**src/rtl/usb_txn_ctrl.sv**
```systemverilog
// usb_txn_ctrl: device-side USB transaction sequencer.
// Sits between the rx packet decoder and the tx engine. It accepts tokens,
// picks the ACK/NAK/STALL/DATAx response, and signals commit/discard of OUT
// payloads and release of acknowledged IN payloads.
// Optional feature macro: USB_TXN_TOGGLE_EN enables per-endpoint data toggle
// tracking, duplicate OUT detection and DATA0/DATA1 alternation on IN.
module usb_txn_ctrl #(
  parameter int NUM_ENDP       = 4,
  parameter int TIMEOUT_CYCLES = 256
) (
  input  logic                clk,
  input  logic                nRST,
  input  logic                packet_done,
  input  logic [3:0]          rx_pid,
  input  logic [6:0]          rx_addr,
  input  logic [3:0]          rx_endp,
  input  logic                crc_ok,
  input  logic [6:0]          dev_addr,
  input  logic [NUM_ENDP-1:0] ep_stall,
  input  logic                rx_buf_ready,
  input  logic                tx_data_ready,
  input  logic                tx_done,
  output logic                tx_start,
  output logic [3:0]          tx_pid,
  output logic                tx_is_data,
  output logic                rx_commit,
  output logic                rx_discard,
  output logic                tx_buf_release,
  output logic [3:0]          cur_endp,
  output logic                busy
);

  localparam logic [3:0] PID_OUT   = 4'b0001;
  localparam logic [3:0] PID_IN    = 4'b1001;
  localparam logic [3:0] PID_SETUP = 4'b1101;
  localparam logic [3:0] PID_DATA0 = 4'b0011;
  localparam logic [3:0] PID_DATA1 = 4'b1011;
  localparam logic [3:0] PID_ACK   = 4'b0010;
  localparam logic [3:0] PID_NAK   = 4'b1010;
  localparam logic [3:0] PID_STALL = 4'b1110;

  localparam int EW = (NUM_ENDP > 1) ? $clog2(NUM_ENDP) : 1;
  localparam int TW = (TIMEOUT_CYCLES > 1) ? $clog2(TIMEOUT_CYCLES) : 1;
  localparam logic [TW-1:0] TIMER_LAST = TW'(TIMEOUT_CYCLES - 1);

  typedef enum logic [2:0] {
    IDLE,
    WAIT_DATA,
    SEND_HS,
    SEND_DATA,
    WAIT_ACK
  } state_t;

  state_t        state;
  logic [TW-1:0] timer;
  logic          is_setup;

`ifdef USB_TXN_TOGGLE_EN
  logic [NUM_ENDP-1:0] out_tog;
  logic [NUM_ENDP-1:0] in_tog;
`endif

  logic [EW-1:0] rx_idx;
  logic [EW-1:0] cur_idx;
  logic          is_token_pid;
  logic          token_hit;
  logic          is_data_pid;
  logic          timed_out;

  // Endpoint indices are narrowed to the toggle/stall vector width; only
  // endpoints below NUM_ENDP are ever accepted, so the upper bits are zero.
  assign rx_idx       = rx_endp[EW-1:0];
  assign cur_idx      = cur_endp[EW-1:0];
  assign is_token_pid = (rx_pid == PID_OUT) || (rx_pid == PID_IN) || (rx_pid == PID_SETUP);
  assign token_hit    = packet_done && crc_ok && is_token_pid && (rx_addr == dev_addr) &&
                        ({1'b0, rx_endp} < 5'(NUM_ENDP));
  assign is_data_pid  = (rx_pid == PID_DATA0) || (rx_pid == PID_DATA1);
  assign timed_out    = (timer == TIMER_LAST);
  assign busy         = (state != IDLE);

  // Transaction FSM: sequences token/data/handshake phases and drives all
  // registered outputs; pulses default low and are raised for one cycle.
  always_ff @(posedge clk or negedge nRST) begin
    if (!nRST) begin
      state          <= IDLE;
      timer          <= '0;
      is_setup       <= 1'b0;
      cur_endp       <= '0;
      tx_start       <= 1'b0;
      tx_pid         <= '0;
      tx_is_data     <= 1'b0;
      rx_commit      <= 1'b0;
      rx_discard     <= 1'b0;
      tx_buf_release <= 1'b0;
`ifdef USB_TXN_TOGGLE_EN
      out_tog        <= '0;
      in_tog         <= '0;
`endif
    end else begin
      tx_start       <= 1'b0;
      rx_commit      <= 1'b0;
      rx_discard     <= 1'b0;
      tx_buf_release <= 1'b0;

      case (state)
        IDLE: begin
          if (token_hit) begin
            cur_endp <= rx_endp;
            timer    <= '0;
            if (rx_pid == PID_IN) begin
              tx_start <= 1'b1;
              if (ep_stall[rx_idx]) begin
                tx_pid     <= PID_STALL;
                tx_is_data <= 1'b0;
                state      <= SEND_HS;
              end else if (!tx_data_ready) begin
                tx_pid     <= PID_NAK;
                tx_is_data <= 1'b0;
                state      <= SEND_HS;
              end else begin
`ifdef USB_TXN_TOGGLE_EN
                tx_pid     <= in_tog[rx_idx] ? PID_DATA1 : PID_DATA0;
`else
                tx_pid     <= PID_DATA0;
`endif
                tx_is_data <= 1'b1;
                state      <= SEND_DATA;
              end
            end else begin
              is_setup <= (rx_pid == PID_SETUP);
              state    <= WAIT_DATA;
            end
          end
        end

        WAIT_DATA: begin
          if (packet_done) begin
            state <= IDLE;
            if (is_data_pid) begin
              if (!crc_ok) begin
                rx_discard <= 1'b1;
              end else begin
                state      <= SEND_HS;
                tx_start   <= 1'b1;
                tx_is_data <= 1'b0;
                if (is_setup) begin
                  tx_pid    <= PID_ACK;
                  rx_commit <= 1'b1;
`ifdef USB_TXN_TOGGLE_EN
                  out_tog[cur_idx] <= 1'b1;
                  in_tog[cur_idx]  <= 1'b1;
`endif
                end else if (ep_stall[cur_idx]) begin
                  tx_pid     <= PID_STALL;
                  rx_discard <= 1'b1;
                end else if (!rx_buf_ready) begin
                  tx_pid     <= PID_NAK;
                  rx_discard <= 1'b1;
`ifdef USB_TXN_TOGGLE_EN
                end else if (rx_pid[3] != out_tog[cur_idx]) begin
                  tx_pid     <= PID_ACK;
                  rx_discard <= 1'b1;
                end else begin
                  tx_pid           <= PID_ACK;
                  rx_commit        <= 1'b1;
                  out_tog[cur_idx] <= ~out_tog[cur_idx];
                end
`else
                end else begin
                  tx_pid    <= PID_ACK;
                  rx_commit <= 1'b1;
                end
`endif
              end
            end
          end else if (timed_out) begin
            state <= IDLE;
          end else begin
            timer <= timer + 1'b1;
          end
        end

        SEND_HS: begin
          if (tx_done && !tx_start) begin
            state <= IDLE;
          end
        end

        SEND_DATA: begin
          if (tx_done && !tx_start) begin
            state <= WAIT_ACK;
            timer <= '0;
          end
        end

        WAIT_ACK: begin
          if (packet_done) begin
            state <= IDLE;
            if ((rx_pid == PID_ACK) && crc_ok) begin
              tx_buf_release <= 1'b1;
`ifdef USB_TXN_TOGGLE_EN
              in_tog[cur_idx] <= ~in_tog[cur_idx];
`endif
            end
          end else if (timed_out) begin
            state <= IDLE;
          end else begin
            timer <= timer + 1'b1;
          end
        end

        default: state <= IDLE;
      endcase
    end
  end

endmodule

```
**config.mk**
```make
export PLATFORM = ihp-sg13g2
export DESIGN_NAME = usb_txn_ctrl
export DESIGN_NICKNAME = d
export VERILOG_FILES = /design/src/rtl/usb_txn_ctrl.sv
export SDC_FILE = /design/constraint.sdc
export NUM_CORES = 1
export LEC_CHECK = 0
export ABC_AREA = 1
export BUFFER_PORTS_ARGS = -buffer_cell sg13g2_buf_2
export CORE_MARGIN = 35
export CORE_UTILIZATION = 48
export CTS_CLUSTER_SIZE = 6
export DETAILED_ROUTE_END_ITERATION = 8
export GPL_TIMING_DRIVEN = 0
export PLACE_DENSITY = 0.78
export SYNTH_ARGS = -nofsm -noshare
export SYNTH_HDL_FRONTEND = slang
export SYNTH_SLANG_ARGS = --single-unit
```
**constraint.sdc**
```tcl
create_clock -name clk -period 1.1 [get_ports clk]
set_input_delay 0.055 -clock clk [delete_from_list [all_inputs] [get_ports clk]]
set_output_delay 0.055 -clock clk [all_outputs]
set_load 0.02 [all_outputs]
```
==> results of run 1 <==
==> worst max-delay path, delay by kind of cell (launching register included) <==
family | cells | cell delay, ps
simple gates | 8 | 800
buf+inv | 1 | 90
flops | 1 | 190
==> state kept, by name, indices dropped and copies added (netlist names) <==
signal          count
timer               8
rx_discard          1
state               3
cur_endp            4
tx_buf_release      1
rx_commit           1
tx_pid              4
tx_start            1
is_setup            1
==> power breakdown <==
group	switching, mW	internal, mW
Combinational	0.463	0.303
Clock	0.169	0.167
Sequential	0.0439	1.35
Total	0.676	1.82
==> layer usage <==
layer	up-vias	global-route usage, %	wire, µm
Metal2	661	11.0	3680
Metal1	819	-	-
Metal3	35	6.25	2540
Metal5	-	0	0
Metal4	0	0	222
==> how the worst min path moves through the flow <==
stage          cells past startpoint  slack (ps)        from        endpoint
2_1_floorplan                      0         150        nRST     cur_endp[0]
6_report                           3          50  rx_endp[1]     cur_endp[1]
3_5_place_dp                       3         240   rx_pid[1]  tx_buf_release
5_1_grt                            3          50  rx_endp[1]     cur_endp[1]
4_1_cts                            3          40   rx_pid[1]  tx_buf_release
3_3_place_gp                       3         240   rx_pid[1]  tx_buf_release
==> final cells by class <==
| class | instances | area (µm²) | share of cell area, % |
|---|---|---|---|
| inverters | 28 | 154 | 4.51 |
| plain buffers | 1 | 7.26 | 0.212 |
| clock buffers | 5 | 72.6 | 2.12 |
| multi-input cells | 146 | 1340 | 39.1 |
| flip-flops and latches | 24 | 1180 | 34.6 |
| repair buffers | 77 | 664 | 19.4 |
==> placed cells by master (no fill, tap or decap) <==
cell / instances
buf_8: 1
nand3_1: 17
nand4_1: 3
a22oi_1: 1
nand2b_1: 5
nand2_1: 44
nor3_1: 9
buf_4: 5
buf_1: 28
nor3_2: 5
inv_2: 1
o21ai_1: 4
inv_1: 27
a21oi_1: 9
buf_2: 49
or2_1: 2
a21o_1: 1
dfrbpq_1: 21
nor2_2: 6
a21oi_2: 2
nor2_1: 17
nor2b_1: 5
dfrbpq_2: 3
xor2_1: 1
mux2_1: 1
nand2_2: 10
xnor2_1: 4
==> repair_timing <==
action	CTS	global route
pin swaps	14	6
cloned	0	0
setup endpoints to repair	16	17
setup buffers	23	5
gates resized for setup	11	8
==> per-stage QoR <==
| step | cell area [µm²] | hold slack, ps | setup slack (ps) | power (mW) |
|---|---|---|---|---|
| 6_report | 3420 | 50.2 | -80.7 | 2.49 |
| 5_1_grt | 3420 | 50.4 | -181 | 2.62 |
| 4_1_cts | 3360 | 38.5 | -48.9 | 2.47 |
| 3_5_place_dp | 3100 | 243 | -250 | 2.05 |
| 3_3_place_gp | 3050 | 243 | -161 | 2.02 |
| 2_1_floorplan | 2630 | 148 | 41.1 | 1.81 |
==> logic make-up after synthesis <==
family | count (synthesis) | synth area share (%)
buffers and inverters | 29 | 6.06
and+or+nand+nor | 123 | 39.6
xor gates and xnor gates | 5 | 2.75
DFF | 24 | 44.6
muxes | 1 | 0.689
AOI/OAI and AO/OA | 17 | 6.27
==> run_results.csv, run 1 <==
group,metric,value,unit
critical_path,timing.rr.end,"timer[7]",
clock_tree,cts_made_buffers,5,
pwr,p_leak,119,nW
critical_path,slowest_delay,190,ps
routing,vias,1515,
routing,drtPass1Iterations,4,
timing,slew_viol_final,0,
grt,track_usage,4.19,%
critical_path,startpoint,"timer[0]",
clock_tree,cts_tree,"done",
finish,instances_no_fill,281,
die,design.die.area,20800,µm²
routing,final_antenna_net_count,0,
timing,finalCriticalPeriod,1180,ps
die,fp.coreArea,5030,µm²
pwr,peakVddDrop,0.00816,V
yosys,netlist_top_cells_count,"49 x nand2_1, 28 x inv_1, 24 x dfrbpq_1",
yosys,syn_nets,232,
yosys,syn_inst,199,
timing,layout_setup_ws,-80.7,ps
timing,final.setup_skew,3.32,ps
critical_path,crit_path_end_kind,"flop",
clock_tree,insertion_delay,190,ps
critical_path,crit_chain,"nand3_1 > nor3_2 > nand4_1 > nand2_1 > nand2_2 > buf_8 > nand2_2 > nand2_1 > nand2_1",
clock_tree,cts-root-buf,"buf_4",
critical_path,cp-endpoint,"timer[7]",
die,io_pins,47,
timing,fmax,847,MHz
timing,worst_pin_slew,299,ps
clock_tree,cts_buffer_depth,2,
status,violations,"setup timing",
yosys,yosysMostFrequentCell,"nand2_1",
die,die_w,144,µm
yosys,netlist.area_leader.share,44.6,%
critical_path,worstPathArrival,1260,ps
place,dpl.hpwl,4990,µm
finish,n_fill_cell,259,
timing,drv_fanout,0,
yosys,yosys-top-cells-area,"dfrbpq_1 45%, nand2_1 13%, nand3_1 5.9%",
critical_path,criticalPathCategory,"flop to flop",
critical_path,cp_data_required_time,1180,ps
timing,hold_viol,0,
clock_tree,htree_levels,2,
finish,drive_gt1_share,29.2,%
die,num_rows,18,
routing,wl,6440,µm
place,place_congestion,0.502,
die,initial_core_util,52.4,%
yosys,ys_seq_area_share,44.6,%
place,port-buffer-count,46,
timing,rsz0062_at_grt,"yes",
critical_path,path_max_fanout,8,
critical_path,crit_top_cell,"nand2_1",
finish,final_util,67.9,%
routing,wire_per_inst,22.9,µm
critical_path,rrSetupSlack,-80,ps
timing,slew_headroom,88.1,%
critical_path,slowest_stage,"dfrbpq_2",
finish,final_nets,316,
flow_run,drv_cap,0,
finish,areaGrowthSynthToFinish,29.7,%
grt,grt_pass1_vias,1545,
critical_path,timing.rr.start,"timer[0]",
clock_tree,clock_sinks,24,
timing,tns,-981,ps
routing,drtIter0Drc,61,
min_path,hold_path_class,"input port to flop",
status,status,"finished with violations",
finish,antenna_cells,0,
pwr,powerDensity,730,nW/µm²
yosys,synth_largest_area_cell,"dfrbpq_1",
grt,grt_first_pass_wirelength,9730,µm
yosys,ys_types,22,
critical_path,rr_worst_depth,9,
clock_tree,clkTransAtPathRegs,40,ps
yosys,ys_warn_count,1,
timing,setup_viol,16,
timing,fin_crit_sh,107,%
die,tapCellCount,0,
grt,antenna_found_initial,0,
yosys,synthesis.area,2630,µm²
grt,grt-ovfl-total,0,
yosys,yosys_most_used_dff,"dfrbpq_1",
yosys,ys_ff_latch,24,
clock_tree,cts_hold_buf,0,
routing,via_per_inst,5.39,
critical_path,startpoint_type,"flop",
routing,drc,0,
place,dp.cells,251,
grt,grt_max_degree,9,
yosys,syn_avg_cell_area,13.2,µm²
die,die_height,144,µm
Power figures use the tool's default switching activity.
==> run 2: changes to the inputs <==
--- a/config.mk
+++ b/config.mk
@@ -7,12 +7,14 @@
 export LEC_CHECK = 0
 export ABC_AREA = 1
 export BUFFER_PORTS_ARGS = -buffer_cell sg13g2_buf_2
+export CAP_MARGIN = 15
 export CORE_MARGIN = 35
 export CORE_UTILIZATION = 48
 export CTS_CLUSTER_SIZE = 6
 export DETAILED_ROUTE_END_ITERATION = 8
 export GPL_TIMING_DRIVEN = 0
 export PLACE_DENSITY = 0.78
+export REMOVE_ABC_BUFFERS = 1
 export SYNTH_ARGS = -nofsm -noshare
 export SYNTH_HDL_FRONTEND = slang
 export SYNTH_SLANG_ARGS = --single-unit
==> run_results.csv, run 2 (synthesis gave the netlist of run 1 again) <==
group,metric,value,unit
routing,vias,1454,
place,dp_slack,-221,ps
routing,final_antenna_net_count,0,
clock_tree,clock_sinks,24,
finish,final_common_cell,"buf_2",
finish,final_util,67.1,%
pwr,comb_power_share,30.6,%
timing,rsz0062_at_grt,"yes",
timing,final.setup_skew,3.85,ps
critical_path,crit_family,"simple AND/OR/NAND/NOR gates",
timing,fmax,884,MHz
critical_path,path_max_fanout,8,
place,place_congestion,0.498,
status,violations,"setup timing",
critical_path,worstPathArrival,1200,ps
routing,wl_metal3,2480,µm
die,die_w,144,µm
finish,reg_top3,"timer x8, cur_endp x4, tx_pid x4",
routing,wire_per_inst,22.7,µm
flow_run,drv_cap,0,
critical_path,crit_top_cell,"nand2_1",
timing,layout_setup_ws,-31.1,ps
critical_path,worst-path-buf-inv,1,
pwr,internal-power,1.83,mW
die,design.die.area,20800,µm²
routing,drtPass1Iterations,4,
finish,areaGrowthSynthToFinish,28.2,%
critical_path,slowest_delay,190,ps
critical_path,startpoint_type,"flop",
clock_tree,cts_hold_buf,0,
pwr,powerDensity,738,nW/µm²
grt,grt_pass1_vias,1439,
timing,hold_viol,0,
clock_tree,clkTransAtPathRegs,40,ps
finish,antenna_cells,0,
die,io_pins,47,
timing,finalCriticalPeriod,1130,ps
routing,drt-metal2-wl,3340,µm
clock_tree,cts_made_buffers,5,
grt,track_usage,3.99,%
pwr,peakVddDrop,0.00986,V
finish,final_nets,309,
clock_tree,cts_buffer_depth,2,
timing,slew_viol_final,0,
critical_path,slowest_stage,"dfrbpq_2",
finish,largest_register_ff_count,8,
die,die_height,144,µm
critical_path,cp_data_required_time,1170,ps
timing,slew_headroom,89.3,%
finish,drive_gt1_share,29.6,%
routing,wl_metal4,385,µm
routing,drtIter0Drc,73,
timing,fin_crit_sh,103,%
finish,regMostFlops,"timer",
routing,wl,6210,µm
critical_path,criticalPathCategory,"flop to flop",
critical_path,crit_chain,"nand3_1 > nor3_2 > nand4_1 > nand2_1 > nand2_2 > buf_8 > nand2_2 > nand2_1 > nand2_1",
die,tapCellCount,0,
routing,drc,0,
die,num_rows,18,
place,dpl.hpwl,4990,µm
critical_path,crit_path_end_kind,"flop",
grt,grt-ovfl-total,0,
die,initial_core_util,52.4,%
clock_tree,cts_tree,"done",
pwr,swShare,26.7,%
routing,via_per_inst,5.31,
pwr,power.switching,664,µW
timing,setup_viol,13,
grt,antenna_found_initial,0,
grt,grt_max_degree,9,
grt,grt_first_pass_wirelength,9300,µm
pwr,seq_power_share,56.1,%
place,port-buffer-count,46,
timing,drv_fanout,0,
status,status,"finished with violations",
finish,final_cell_mix,"47 x buf_2, 46 x nand2_1, 26 x inv_1",
min_path,hold_path_class,"input port to flop",
timing,tns,-246,ps
pwr,clkPwrFrac,13.3,%
clock_tree,cts-root-buf,"buf_4",
die,fp.coreArea,5030,µm²
clock_tree,insertion_delay,190,ps
pwr,p_leak,122,nW
timing,worst_pin_slew,269,ps
clock_tree,htree_levels,2,
[run 2: area by class of cell]
cell class | instances | area (µm²)
Multi-Input combinational cell | 146 | 1320
Fill cell | 259 | 1650
Sequential cell | 24 | 1180
Inverter | 28 | 156
Timing Repair Buffer | 71 | 640
Clock buffer | 5 | 72.6
[run 2: power groups by stage]
stage / Sequential, mW / Clock [mW] / Combinational, mW
final: 1.40 / 0.332 / 0.761
after global routing: 1.40 / 0.371 / 0.846
after CTS: 1.40 / 0.343 / 0.732
after detailed placement: 1.41 / 0 / 0.639
after global placement: 1.41 / 0 / 0.613
after floorplan: 1.43 / 0 / 0.372
[run 2: through the flow]
step | hold slack (ps) | power, mW | area [µm²] | instances
5_1_grt | 55.7 | 2.62 | 3380 | 274
3_5_place_dp | 245 | 2.05 | 3100 | 251
3_3_place_gp | 247 | 2.02 | 3040 | 244
4_1_cts | 41.3 | 2.47 | 3300 | 268
2_1_floorplan | 148 | 1.81 | 2630 | 198
6_report | 49.1 | 2.49 | 3380 | 274
[run 2: repair_timing]
action / 4_1_cts / 5_1_grt
setup buffers: 12 / 7
gates resized for setup: 10 / 8
pin swaps: 5 / 10
setup endpoints to repair: 16 / 16
[run 2: final timing paths]
kind	end	startpoint	cells after the start	slack, ps
worst max-delay path	timer[3]	timer[0]	9	-30
worst min-delay path	cur_endp[1]	rx_endp[1]	3	50
worst max register to register	timer[3]	timer[0]	9	-30
worst min register to register	cur_endp[2]	cur_endp[2]	1	280
max in group asynchronous	rx_discard	nRST	3	630
min in group asynchronous	cur_endp[2]	nRST	3	330
[run 2: worst reg2reg max path, stage by stage, from the launching register on]
cell      delay, ps
dfrbpq_2        190
nand3_1         130
nor3_2          110
nand4_1         150
nand2_1          90
nand2_2          70
buf_8            90
nand2_2          80
nand2_1          70
nand2_1          40
[run 2: metal layers]
metal	part of all wire (%)	vias up	GRT usage, %
Metal5	0	-	0
Metal4	6.2	0	0
Metal3	40	41	5.99
Metal2	54	608	10.4
Metal1	-	805	-
==> run 3: changes to the inputs <==
--- a/config.mk
+++ b/config.mk
@@ -9,12 +9,14 @@
 export BUFFER_PORTS_ARGS = -buffer_cell sg13g2_buf_2
 export CAP_MARGIN = 15
 export CORE_MARGIN = 35
-export CORE_UTILIZATION = 48
+export CORE_UTILIZATION = 49
+export CTS_BUF_LIST = sg13g2_buf_4
 export CTS_CLUSTER_SIZE = 6
 export DETAILED_ROUTE_END_ITERATION = 8
 export GPL_TIMING_DRIVEN = 0
-export PLACE_DENSITY = 0.78
+export PLACE_DENSITY = 0.79
 export REMOVE_ABC_BUFFERS = 1
+export SKIP_CTS_REPAIR_TIMING = 1
 export SYNTH_ARGS = -nofsm -noshare
 export SYNTH_HDL_FRONTEND = slang
 export SYNTH_SLANG_ARGS = --single-unit
==> run_results.csv, run 3 (synthesis gave the netlist of run 1 again) <==
group,metric,value,unit
min_path,whs_path_depth,3,
routing,wire_per_inst,22.3,µm
status,status,"finished with violations",
timing,holdWs,45.4,ps
clock_tree,cts_made_buffers,5,
finish,regMostFlops,"timer",
timing,layout_setup_ws,-106,ps
critical_path,crit_chain,"nand3_1 > nor3_2 > buf_1 > buf_1 > nand3_1 > nor2b_1 > nor2_2 > buf_1 > nand2_1 > a21oi_1",
place,dpl.hpwl,5050,µm
die,tapCellCount,0,
critical_path,crit_path_end_kind,"flop",
clock_tree,cts-root-buf,"buf_4",
place,port-buffer-count,46,
min_path,hold_path_class,"input port to flop",
routing,wl_metal4,91,µm
clock_tree,cts_tree,"done",
critical_path,timing.rr.start,"timer[1]",
finish,final_util,67.9,%
pwr,peakVddDrop,0.00885,V
critical_path,timing.rr.end,"state[2]",
die,die_w,143,µm
critical_path,path_max_fanout,4,
routing,top_layer,"Metal5",
grt,grt_pass1_vias,1341,
grt,antenna_found_initial,0,
finish,reg_top3,"timer x8, cur_endp x4, tx_pid x4",
place,place_congestion,0.498,
grt,grt_first_pass_wirelength,8630,µm
routing,wl_metal3,2320,µm
flow_run,drv_cap,0,
timing,finalCriticalPeriod,1210,ps
critical_path,slowest_stage,"dfrbpq_2",
critical_path,crit_top_cell,"buf_1",
clock_tree,clkTransAtPathRegs,50,ps
routing,final_antenna_net_count,0,
timing,drv_fanout,0,
critical_path,rr_worst_depth,10,
timing,fin_crit_sh,110,%
timing,setup_viol,14,
die,fp.coreArea,4960,µm²
finish,drive_gt1_share,33.2,%
finish,final_cell_mix,"47 x buf_2, 34 x nand2_1, 26 x inv_1",
min_path,hold_end,"tx_buf_release",
min_path,hold_start,"rx_pid[1]",
critical_path,criticalPathCategory,"flop to flop",
die,design.die.area,20500,µm²
finish,n_fill_cell,267,
critical_path,worstPathArrival,1280,ps
critical_path,cp_data_required_time,1180,ps
finish,final_nets,306,
finish,final_common_cell,"buf_2",
status,violations,"setup timing",
grt,grt-ovfl-total,0,
clock_tree,htree_levels,2,
routing,drtIter0Drc,58,
grt,grt_max_degree,9,
routing,drc,0,
timing,slew_viol_final,0,
die,io_pins,47,
timing,fmax,829,MHz
clock_tree,insertion_delay,190,ps
grt,track_usage,3.97,%
timing,worst_pin_slew,297,ps
critical_path,slowest_delay,200,ps
die,die_height,143,µm
timing,hold_viol,0,
finish,largest_register_ff_count,8,
die,num_rows,18,
routing,vias,1414,
clock_tree,cts_buffer_depth,2,
critical_path,startpoint_type,"flop",
timing,slew_headroom,88.1,%
finish,antenna_cells,0,
timing,final.setup_skew,6.11,ps
die,initial_core_util,53.1,%
finish,areaGrowthSynthToFinish,28.0,%
routing,drt-metal2-wl,3620,µm
pwr,p_leak,116,nW
critical_path,rrSetupSlack,-110,ps
clock_tree,clock_sinks,24,
pwr,powerDensity,746,nW/µm²
timing,rsz0062_at_grt,"yes",
routing,wl,6050,µm
routing,drtPass1Iterations,5,
routing,via_per_inst,5.22,
[run 3: changes by cell type in the layout (fill, tap and decap cells not counted), sizes merged]
cell	before	now
buf	76	73
[run 3: critical path: cells and delay by family (launching register included)]
kind,cells,cell delay (ps)
AOI/OAI and AO/OA,1,60
DFF,1,200
buffers and inverters,3,260
and+or+nand+nor,6,570
[run 3: worst max path at each step]
stage                   from  endpoint  slack (ps)
floorplan           timer[0]  timer[0]          40
global placement    timer[0]  timer[4]        -140
detailed placement  timer[0]  timer[0]        -230
CTS                 timer[0]  timer[4]        -250
global route        timer[2]  state[2]        -190
finish              timer[1]  state[2]        -110
[run 3: metrics by stage]
stage / cell area, µm² / TNS [ps] / power [mW] / std cells / worst slack [ps]
final: 3370 / -1070 / 2.51 / 271 / -106
after floorplan: 2630 / 0 / 1.81 / 198 / 41.1
after CTS: 3160 / -2890 / 2.39 / 255 / -247
after detailed placement: 3090 / -2590 / 2.05 / 250 / -232
after global placement: 3040 / -1580 / 2.02 / 244 / -142
after global routing: 3370 / -2440 / 2.65 / 271 / -191
[run 3: layout make-up]
class | count | area (µm²) | area share (%)
Inverter | 28 | 156 | 4.63
Clock buffer | 5 | 72.6 | 2.15
Timing Repair Buffer | 68 | 595 | 17.7
Sequential cell | 24 | 1180 | 35.1
Multi-Input combinational cell | 146 | 1360 | 40.5
[run 3: layer usage]
metal   vias to the layer above  track usage [%]
Metal5                        -                0
Metal4                        2                0
Metal3                       19             5.66
Metal2                      595             10.8
Metal1                      798                -
[run 3: report_power, final]
group	switching (mW)	internal, mW
clock	0.171	0.167
combinational	0.467	0.304
sequential	0.0528	1.35
